===== config.mk =====
export PLATFORM = ihp-sg13g2
export DESIGN_NAME = nn_feature_loader
export DESIGN_NICKNAME = d
export VERILOG_FILES = /design/src/rtl/nn_pkg.sv /design/src/rtl/nn_feature_loader.sv
export SDC_FILE = /design/constraint.sdc
export NUM_CORES = 1
export LEC_CHECK = 0
export ABC_CLOCK_PERIOD_IN_PS = 2009
export BUFFER_PORTS_ARGS = -buffer_cell sg13g2_buf_4
export CAP_MARGIN = 40
export CORE_ASPECT_RATIO = 1.25
export CORE_UTILIZATION = 39
export DETAILED_ROUTE_END_ITERATION = 16
export SETUP_SLACK_MARGIN = 0.02
export SKIP_CTS_REPAIR_TIMING = 1
export SLEW_MARGIN = 20
export SYNTH_ARGS = -nofsm -noshare
export SYNTH_HDL_FRONTEND = slang
export SYNTH_SLANG_ARGS = --single-unit

===== constraint.sdc =====
create_clock -name clk_in -period 2.01 [get_ports clk_in]
set_clock_uncertainty 0.1 [all_clocks]
set_input_delay 0.402 -clock clk_in [delete_from_list [all_inputs] [get_ports clk_in]]
set_output_delay 0.402 -clock clk_in [all_outputs]
set_load 0.01 [all_outputs]

===== src/rtl/nn_pkg.sv =====
// Shared types for the nn datapath: word width, word type and loader state encoding.
package nn_pkg;

  localparam int NN_DATA_W = 16;

  typedef logic [NN_DATA_W-1:0] nn_word_t;

  typedef enum logic [1:0] {
    FILL = 2'd0,
    FULL = 2'd1,
    SYNC = 2'd2
  } loader_state_e;

endpackage


===== src/rtl/nn_feature_loader.sv =====
// Serial-to-parallel feature loader. The fill buffer and output register form a
// double buffer: the next frame fills while the current vector waits downstream.
// Frames shorter or longer than FEATURES words raise frame_err and are discarded.
module nn_feature_loader
  import nn_pkg::*;
#(
  parameter int FEATURES = 11,
  parameter int DATA_W   = NN_DATA_W
) (
  input  logic                             clk_in,
  input  logic                             rst_n,
  input  logic [DATA_W-1:0]                s_data,
  input  logic                             s_valid,
  input  logic                             s_last,
  output logic                             s_ready,
  output logic [FEATURES-1:0][DATA_W-1:0]  vec_data,
  output logic                             vec_valid,
  input  logic                             vec_ready,
  output logic                             frame_err,
  output logic [15:0]                      frame_cnt
);

  localparam int IDX_W = (FEATURES > 1) ? $clog2(FEATURES) : 1;
  localparam logic [IDX_W-1:0] LAST_IDX = IDX_W'(FEATURES - 1);

  typedef logic [FEATURES-1:0][DATA_W-1:0] vec_t;

  loader_state_e    state;
  logic [IDX_W-1:0] idx;
  vec_t             fill;
  vec_t             load_vec;
  logic             accept;
  logic             slot_free;
  logic             at_last;
  logic             load;

  // Ready is a pure decode of the registered state; no path from vec_ready.
  assign s_ready = (state != FULL);

  // Handshake qualifiers and the output-register load condition.
  always_comb begin
    accept    = s_valid && s_ready;
    slot_free = !vec_valid || vec_ready;
    at_last   = (idx == LAST_IDX);
    load      = ((state == FILL) && accept && at_last && s_last && slot_free) ||
                ((state == FULL) && slot_free);
  end

  // Vector to load: in FILL the final word bypasses the fill buffer;
  // in FULL it was already written there on the completing edge.
  always_comb begin
    load_vec = fill;
    if (state == FILL) load_vec[FEATURES-1] = s_data;
  end

  // Fill buffer: contents are don't-care after reset, so no reset here.
  always_ff @(posedge clk_in) begin
    if ((state == FILL) && accept) fill[idx] <= s_data;
  end

  // Frame FSM: tracks fill position, detects short/long frames, resyncs on s_last.
  always_ff @(posedge clk_in or negedge rst_n) begin
    if (!rst_n) begin
      state     <= FILL;
      idx       <= '0;
      frame_err <= 1'b0;
    end else begin
      frame_err <= 1'b0;
      case (state)
        FILL: begin
          if (accept) begin
            if (!at_last) begin
              if (s_last) begin
                idx       <= '0;
                frame_err <= 1'b1;
              end else begin
                idx <= idx + 1'b1;
              end
            end else begin
              idx <= '0;
              if (!s_last) begin
                frame_err <= 1'b1;
                state     <= SYNC;
              end else if (!slot_free) begin
                state <= FULL;
              end
            end
          end
        end
        FULL: begin
          if (slot_free) state <= FILL;
        end
        SYNC: begin
          if (accept && s_last) begin
            state <= FILL;
            idx   <= '0;
          end
        end
        default: begin
          state <= FILL;
          idx   <= '0;
        end
      endcase
    end
  end

  // Output register and handoff counter; a new load wins over a clear.
  always_ff @(posedge clk_in or negedge rst_n) begin
    if (!rst_n) begin
      vec_data  <= '0;
      vec_valid <= 1'b0;
      frame_cnt <= '0;
    end else begin
      if (load) begin
        vec_data  <= load_vec;
        vec_valid <= 1'b1;
      end else if (vec_valid && vec_ready) begin
        vec_valid <= 1'b0;
      end
      if (vec_valid && vec_ready) frame_cnt <= frame_cnt + 16'd1;
    end
  end

endmodule


==> impl_metrics.json, run 1 <==
{
  "status": "finished clean",
  "synth.ff_latch_count": 376,
  "grt_pass1_vias": 8972,
  "post-route-period-util_pct": 83.3,
  "post-place-ws_ns": 0.171,
  "worst_slew_pin_slew_ns": 0.353,
  "finalPower_w": 0.0189,
  "slew_violations": 0,
  "crit_slowest_cell": "o21ai_1",
  "routed_wl_mm": 48.1,
  "finalWorstSetupSlack_ns": 0.337,
  "area_growth_pct": 24.1,
  "nets": 1446,
  "gp_congestion": 0.501,
  "dieArea_sq_um": 90700,
  "numCtsBuffers": 56,
  "die_h_microns": 332,
  "synthFlopType": "dfrbpq_1",
  "clkSlewWorstSetupHoldPaths_ns": 0.02,
  "gr-total-overflow": 0,
  "slowest_delay_ns": 0.25,
  "syn_inst": 922,
  "cts_buffer_depth": 3,
  "power_density_nw_per_um2": 551,
  "initial_utilization_pct": 39.4,
  "tns_ns": 0,
  "antenna_found_initial": 0,
  "cts-htree-levels": 3,
  "relSlewSlack_pct": 85.9,
  "die_w_microns": 273,
  "cts_sinks": 376,
  "clk_latency_ns": 0.27,
  "core_area_sq_um": 70100,
  "tritoncts": "built",
  "irDropWorstVdd_mv": 6.09,
  "wl_metal4_microns": 21,
  "yosysWarnings": 1,
  "end_kind": "register",
  "first_pass_iters": 4,
  "drive_above_1_share_pct": 21.7,
  "routed_via_density": 5.58,
  "path_delay_family": "buffers and inverters",
  "cp_max_fo": 8,
  "hold_class": "register to register",
  "drt-initial-drc-count": 199,
  "yosys-top-cells-area": "dfrbpq_1 67%, mux2_1 24%, buf_16 2.5%, buf_8 1.1%, buf_4 1.0%",
  "via_count": 7946,
  "cp.buffers_inverters": 3,
  "grt_pass1_wl_mm": 71.2,
  "drc": 0,
  "drv_fanout": 0,
  "tap_cells": 0,
  "fin_util_pct": 48.9,
  "synthDistinctLibCells": 32,
  "drtAntennaViolNets": 0,
  "port-buffer-count": 215,
  "routedLengthmetal2_mm": 26.9,
  "cp_cell_sequence": "nor2b_2 > and4_1 > o21ai_1 > buf_8 > buf_2 > buf_1 > mux2_1",
  "hold_viol": 0,
  "finalSetupViolCount": 0,
  "dp_hpwl_mm": 37.4,
  "antennaDiodeCount": 0,
  "ios": 216,
  "wl_metal3_mm": 21.2,
  "route.detailed.wl_per_inst_microns": 33.8,
  "p_leak_nw": 2530,
  "crit_type": "register to register",
  "num_rows": 78,
  "grt_max_degree": 9,
  "worstPathRequired_ns": 2.06,
  "rsz0062_at_grt": "no",
  "cap_violations": 0,
  "yosys.area.top_type": "dfrbpq_1",
  "yosysSeqAreaShare_pct": 66.8,
  "timing.final.crit_period_ns": 1.67,
  "synth_top_area_share_pct": 66.8,
  "critPathLaunchType": "register",
  "clockRootBuffer": "buf_16",
  "netlist_area_sq_um": 27600,
  "fmax_ghz": 0.598,
  "arrival_ns": 1.72,
  "avgSynthCellArea_sq_um": 29.9,
  "globalRouteTotalUtil_pct": 6.87
}
==> final timing paths <==
path                            slack, ns  cells past startpoint           from             to
worst max register to register       0.34                      7         idx[3]   vec_data[71]
max in group asynchronous            0.99                      4          rst_n   vec_data[32]
worst max-delay path                 0.34                      7         idx[3]   vec_data[71]
worst min-delay path                 0.18                      1  frame_cnt[15]  frame_cnt[15]
min in group asynchronous            0.41                      2          rst_n   vec_data[79]
worst min register to register       0.18                      1  frame_cnt[15]  frame_cnt[15]
==> per-stage QoR <==
step / hold WS [ns] / std cells / instance area [sq um]
after global placement: 0.176 / 1367 / 31700
final: 0.184 / 1424 / 34200
after detailed placement: 0.183 / 1367 / 31700
after floorplan: 0.186 / 1097 / 28900
after CTS: 0.183 / 1424 / 34200
after global routing: 0.179 / 1424 / 34200
==> cell type report <==
cell class / instances / area (sq um)
tie: 176 / 1280
inverter: 9 / 49.0
timing repair buffer: 340 / 4230
multi-input combinational: 466 / 7680
clock buffer: 57 / 2590
fill: 3694 / 35800
sequential: 376 / 18400
==> cell families after synthesis <==
family                    share of synthesized area, %
AOI/OAI and AO/OA                                0.519
DFF                                               66.8
muxes                                             24.2
other                                           0.0263
xor gates and xnor gates                         0.894
buffers and inverters                             5.38
and+or+nand+nor                                   2.24
==> state kept, by name, indices dropped and copies added, names as in the netlist <==
| name | cells |
|---|---|
| fill | 176 |
| idx | 4 |
| vec_valid | 1 |
| vec_data | 176 |
| frame_err | 1 |
| state | 2 |
| frame_cnt | 16 |
==> placed cells by master (no fill, tap or decap), drive strengths merged, types with 2 or more instances in the layout <==
master  synthesis  layout
nor2b           4       4
nand2          17      17
a21oi           3       3
nor3            6       6
dfrbpq        376     376
nand3           6       6
nor2            9       9
buf            70     397
inv             9       9
nor4            3       3
xnor2          14      14
and2            6       6
mux2          368     368
o21ai           7       7
tiehi           1     176
nand4           6       6
a221oi          2       2
xor2            3       3
or2             3       3
nand2b          5       5
==> per-layer routing <==
metal	up-vias	GRT usage (%)	part of all wire, %
Metal4	0	0	0.044
Metal2	3579	17.0	56
Metal1	4361	-	-
Metal5	-	0	0
Metal3	6	11.0	44
==> cell usage after synthesis, drive strengths merged, types with 2 or more instances <==
cell type  number
and2            6
nor3            6
nand4           6
mux2          368
o21ai           7
nor2            9
nand2b          5
a221oi          2
xor2            3
nand2          17
xnor2          14
buf            70
nor4            3
nor2b           4
a21oi           3
inv             9
or2             3
nand3           6
dfrbpq        376
==> power by group <==
group / internal (W) / switching [W]
logic: 0.000548 / 0.000327
clock network: 0.00412 / 0.00210
registers: 0.0114 / 0.000366
Power figures use the tool's default switching activity.
==> run 2, diff against run 1 <==
--- a/config.mk
+++ b/config.mk
@@ -5,7 +5,7 @@
 export SDC_FILE = /design/constraint.sdc
 export NUM_CORES = 1
 export LEC_CHECK = 0
-export ABC_CLOCK_PERIOD_IN_PS = 2009
+export ABC_CLOCK_PERIOD_IN_PS = 1600
 export BUFFER_PORTS_ARGS = -buffer_cell sg13g2_buf_4
 export CAP_MARGIN = 40
 export CORE_ASPECT_RATIO = 1.25
==> constraint.sdc (replaced) <==
create_clock -name clk_in -period 1.6 [get_ports clk_in]
set_clock_uncertainty 0.1 [all_clocks]
set_input_delay 0.32 -clock clk_in [delete_from_list [all_inputs] [get_ports clk_in]]
set_output_delay 0.32 -clock clk_in [all_outputs]
set_load 0.01 [all_outputs]
==> impl_metrics.json, run 2 (synthesized netlist as in run 1, its figures left out) <==
{
  "status": "finished clean",
  "core_area_sq_um": 70100,
  "p_leak_nw": 2520,
  "worstPathRequired_ns": 1.65,
  "drv_fanout": 0,
  "grt_pass1_wl_mm": 71.7,
  "first_pass_iters": 4,
  "cts_buffer_depth": 3,
  "route.detailed.wl_per_inst_microns": 34.1,
  "grt_max_degree": 9,
  "crit_slowest_cell": "and4_1",
  "fin_util_pct": 49.4,
  "num_rows": 78,
  "whs_path_depth": 2,
  "routed_wl_mm": 48.8,
  "layoutNonFillerInstCount": 1433,
  "wl_metal3_mm": 21.5,
  "seq_power_share_pct": 62.2,
  "routed_via_density": 5.61,
  "gr-total-overflow": 0,
  "relSlewSlack_pct": 87.5,
  "worst_slew_pin_slew_ns": 0.313,
  "holdCritStartpoint": "s_valid",
  "power_density_nw_per_um2": 687,
  "initial_utilization_pct": 39.4,
  "routedLengthmetal2_mm": 26.9,
  "cp_max_fo": 8,
  "cp_cell_sequence": "nor2b_2 > and4_1 > o21ai_1 > buf_2 > buf_8 > buf_2 > buf_8 > mux2_1",
  "gp_congestion": 0.499,
  "switching_share_pct": 14.9,
  "fmax_ghz": 0.695,
  "dieArea_sq_um": 90700,
  "cts_sinks": 376,
  "end_kind": "register",
  "cap_violations": 0,
  "hold_viol": 0,
  "clkSlewWorstSetupHoldPaths_ns": 0.03,
  "hold_class": "input pin to register",
  "hold_end": "state[1]",
  "reg2reg_to": "vec_data[72]",
  "nets": 1455,
  "ios": 216,
  "comb_power_share_pct": 4.8,
  "drt-initial-drc-count": 220,
  "drtAntennaViolNets": 0,
  "slew_violations": 0,
  "die_w_microns": 273,
  "cp.buffers_inverters": 4,
  "port-buffer-count": 215,
  "tap_cells": 0,
  "post-route-period-util_pct": 89.9,
  "clk_latency_ns": 0.27,
  "wl_metal4_microns": 459,
  "final_common_cell": "dfrbpq_1",
  "antennaDiodeCount": 0,
  "grt_pass1_vias": 9020,
  "tns_ns": 0,
  "via_count": 8036,
  "post-place-cells": 1375,
  "drc": 0,
  "slowest_delay_ns": 0.20,
  "finalSetupViolCount": 0,
  "internal_power_w": 0.0202,
  "finalWorstSetupSlack_ns": 0.162,
  "post-place-ws_ns": -0.0602,
  "switchingPower_w": 0.00354,
  "cts-htree-levels": 3,
  "globalRouteTotalUtil_pct": 6.94,
  "regToRegSetupSlack_ns": 0.16,
  "r2r_cells": 8,
  "numCtsBuffers": 56,
  "top_regs": "fill: 176 flops, vec_data: 176 flops, frame_cnt: 16 flops",
  "antenna_found_initial": 0,
  "irDropWorstVdd_mv": 5.89,
  "clockRootBuffer": "buf_16",
  "path_delay_family": "buffers and inverters",
  "clockPowerShare_pct": 33.1,
  "arrival_ns": 1.49,
  "area_growth_pct": 25.3,
  "die_h_microns": 332,
  "dp_hpwl_mm": 37.9,
  "final_cell_mix": "376 x dfrbpq_1, 368 x mux2_1, 226 x buf_4, 176 x tiehi, 65 x buf_1",
  "drive_above_1_share_pct": 24.1,
  "rsz0062_at_grt": "no",
  "crit_type": "register to register",
  "rr_startpoint": "idx[1]",
  "tritoncts": "built",
  "timing.final.crit_period_ns": 1.44,
  "critPathLaunchType": "register"
}
run 2: power groups by stage:
stage | logic, W | registers, W | clock network, W
4_1_cts | 0.00115 | 0.0148 | 0.00794
2_1_floorplan | 0.000840 | 0.0147 | 0
5_1_grt | 0.00125 | 0.0149 | 0.00827
3_3_place_gp | 0.00111 | 0.0149 | 0
3_5_place_dp | 0.00113 | 0.0149 | 0
6_report | 0.00113 | 0.0148 | 0.00786
run 2: worst max path at each step:
stage	cells after the start	end	from	slack, ns
floorplan	7	vec_data[0]	s_last	0.28
global placement	7	vec_data[7]	s_last	-0.02
detailed placement	7	vec_data[72]	s_last	-0.06
CTS	7	vec_data[128]	idx[1]	0.07
global route	6	fill[71]	idx[2]	0.06
finish	8	vec_data[72]	idx[1]	0.16
run 2: worst register-to-register path, stage by stage (launching register included):
cell and delay (ns):
dfrbpq_1 0.18, nor2b_2 0.15, and4_1 0.20, o21ai_1 0.07, buf_2 0.11, buf_8 0.11
buf_2 0.15, buf_8 0.12, mux2_1 0.13
run 2: layout make-up:
type,instances,area [sq um]
Fill cell,3665,35500
Sequential cell,376,18400
Multi-Input combinational cell,466,7680
Timing Repair Buffer,349,4560
Clock buffer,57,2590
Tie cell,176,1280
Inverter,9,49.0
run 2: metal layers:
| layer | global-route usage (%) | vias to the layer above | share of wire (%) |
|---|---|---|---|
| Metal1 | - | 4385 | - |
| Metal2 | 17.0 | 3611 | 55 |
| Metal3 | 11.2 | 40 | 44 |
| Metal4 | 0 | 0 | 0.94 |
| Metal5 | 0 | - | 0 |
run 2: stage by stage:
step | instance area, sq um | power [W] | hold slack, ns
after global placement | 32000 | 0.0160 | 0.175
after global routing | 34600 | 0.0244 | 0.103
final | 34600 | 0.0238 | 0.139
after detailed placement | 32000 | 0.0160 | 0.175
after floorplan | 28900 | 0.0155 | 0.186
after CTS | 34600 | 0.0239 | 0.109
==> run 3, diff against run 2 <==
--- a/config.mk
+++ b/config.mk
@@ -8,9 +8,12 @@
 export ABC_CLOCK_PERIOD_IN_PS = 1600
 export BUFFER_PORTS_ARGS = -buffer_cell sg13g2_buf_4
 export CAP_MARGIN = 40
+export CELL_PAD_IN_SITES_DETAIL_PLACEMENT = 0
+export CELL_PAD_IN_SITES_GLOBAL_PLACEMENT = 2
 export CORE_ASPECT_RATIO = 1.25
 export CORE_UTILIZATION = 39
 export DETAILED_ROUTE_END_ITERATION = 16
+export PLACE_DENSITY_LB_ADDON = 0.1
 export SETUP_SLACK_MARGIN = 0.02
 export SKIP_CTS_REPAIR_TIMING = 1
 export SLEW_MARGIN = 20
==> impl_metrics.json, run 3 (synthesized netlist as in run 1, its figures left out) <==
{
  "clockRootBuffer": "buf_16",
  "timing.final.crit_period_ns": 1.44,
  "clockPowerShare_pct": 33.2,
  "cts_sinks": 376,
  "cp_max_fo": 8,
  "reg2reg_to": "fill[109]",
  "crit_slowest_cell": "dfrbpq_1",
  "drtAntennaViolNets": 0,
  "wl_metal3_mm": 23.2,
  "first_pass_iters": 4,
  "cts_buffer_depth": 3,
  "post-route-period-util_pct": 89.7,
  "crit_type": "register to register",
  "internal_power_w": 0.0202,
  "cp_cell_sequence": "nor2_2 > nand4_1 > buf_4 > nor2_1 > buf_8 > buf_2 > mux2_1",
  "regToRegSetupSlack_ns": 0.16,
  "wl_metal4_microns": 75,
  "hold_class": "input pin to register",
  "switchingPower_w": 0.00354,
  "layoutNonFillerInstCount": 1432,
  "grt_max_degree": 9,
  "grt_pass1_vias": 9078,
  "via_count": 7986,
  "route.detailed.wl_per_inst_microns": 35.3,
  "dieArea_sq_um": 90700,
  "routed_via_density": 5.58,
  "finalWorstSetupSlack_ns": 0.164,
  "post-place-cells": 1372,
  "top_regs": "fill: 176 flops, vec_data: 176 flops, frame_cnt: 16 flops",
  "finalInstanceArea_sq_um": 34800,
  "hold_viol": 0,
  "drv_fanout": 0,
  "finalSetupViolCount": 0,
  "numCtsBuffers": 56,
  "arrival_ns": 1.49,
  "holdCritStartpoint": "s_valid",
  "critPathLaunchType": "register",
  "clk_latency_ns": 0.27,
  "dp_hpwl_mm": 38.6,
  "final_cell_mix": "376 x dfrbpq_1, 368 x mux2_1, 228 x buf_4, 176 x tiehi, 59 x buf_16",
  "comb_power_share_pct": 4.8,
  "routedLengthmetal2_mm": 27.2,
  "relSlewSlack_pct": 84.4,
  "initial_utilization_pct": 39.4,
  "switching_share_pct": 14.9,
  "clkSlewWorstSetupHoldPaths_ns": 0.03,
  "irDropWorstVdd_mv": 18.4,
  "drc": 0,
  "gp_congestion": 0.492,
  "drive_above_1_share_pct": 25.1,
  "worst_slew_pin_slew_ns": 0.392,
  "core_area_sq_um": 70100,
  "num_rows": 78,
  "fmax_ghz": 0.696,
  "cap_violations": 0,
  "ios": 216,
  "antennaDiodeCount": 0,
  "port-buffer-count": 215,
  "final_common_cell": "dfrbpq_1",
  "die_w_microns": 273,
  "post-place-ws_ns": -0.0323,
  "status": "finished clean",
  "drt-initial-drc-count": 260,
  "rr_startpoint": "state[0]",
  "whs_path_depth": 2,
  "p_leak_nw": 2510,
  "startpoint": "state[0]",
  "slew_violations": 0,
  "die_h_microns": 332,
  "tap_cells": 0,
  "seq_power_share_pct": 62.0,
  "r2r_cells": 7,
  "power_density_nw_per_um2": 684,
  "area_growth_pct": 26.0,
  "worstPathRequired_ns": 1.65,
  "hold_end": "state[1]",
  "slowest_delay_ns": 0.24,
  "end_kind": "register",
  "gr-total-overflow": 0,
  "rsz0062_at_grt": "no",
  "tritoncts": "built",
  "grt_pass1_wl_mm": 74.0,
  "routed_wl_mm": 50.5,
  "globalRouteTotalUtil_pct": 7.25,
  "place_area_sq_um": 32100,
  "nets": 1454,
  "cts-htree-levels": 3,
  "antenna_found_initial": 0
}
[run 3: changes by cell type in the layout (fill, tap and decap cells not counted), sizes merged]
cell  change
buf       -1
[run 3: worst max-delay path by stage]
stage	slack, ns	endpoint	cells past startpoint
3_3_place_gp	-0.04	fill[106]	6
2_1_floorplan	0.28	vec_data[0]	7
6_report	0.16	fill[109]	7
5_1_grt	0.02	fill[173]	6
4_1_cts	-0.003	fill[109]	6
3_5_place_dp	-0.03	fill[109]	6
[run 3: worst max-delay path, delay by kind of cell, from the launching register on]
family / cells / cell delay [ns]
buffers and inverters: 3 / 0.41
flip-flops: 1 / 0.24
multiplexers: 1 / 0.18
AND/OR/NAND/NOR: 3 / 0.38
[run 3: per-layer routing]
layer | vias to the layer above | share of wire (%) | global-route usage, %
Metal5 | - | 0.012 | 0
Metal4 | 2 | 0.15 | 0
Metal3 | 20 | 46 | 12.2
Metal2 | 3576 | 54 | 17.2
Metal1 | 4388 | - | -
[run 3: metrics by stage]
stage	power, W	utilization (%)	hold slack (ns)	TNS, ns
final	0.0238	49.6	0.136	0
after global routing	0.0244	49.6	0.100	0
after CTS	0.0239	49.6	0.0916	-0.00302
after detailed placement	0.0160	45.9	0.177	-0.282
after global placement	0.0160	45.9	0.174	-0.564
after floorplan	0.0155	-	0.186	0
[run 3: area by class of cell]
cell class                 count  area, sq um
clock buffer                  57         2590
fill                        3682        35300
inverter                       9         49.0
multi-input combinational    466         7680
sequential                   376        18400
tie                          176         1280
timing repair buffer         348         4740
[run 3: power groups by stage]
stage          Sequential [W]  Combinational [W]  Clock, W
2_1_floorplan          0.0147           0.000840         0
3_3_place_gp           0.0149            0.00113         0
3_5_place_dp           0.0149            0.00115         0
4_1_cts                0.0148            0.00116   0.00798
5_1_grt                0.0148            0.00127   0.00831
6_report               0.0147            0.00115   0.00788
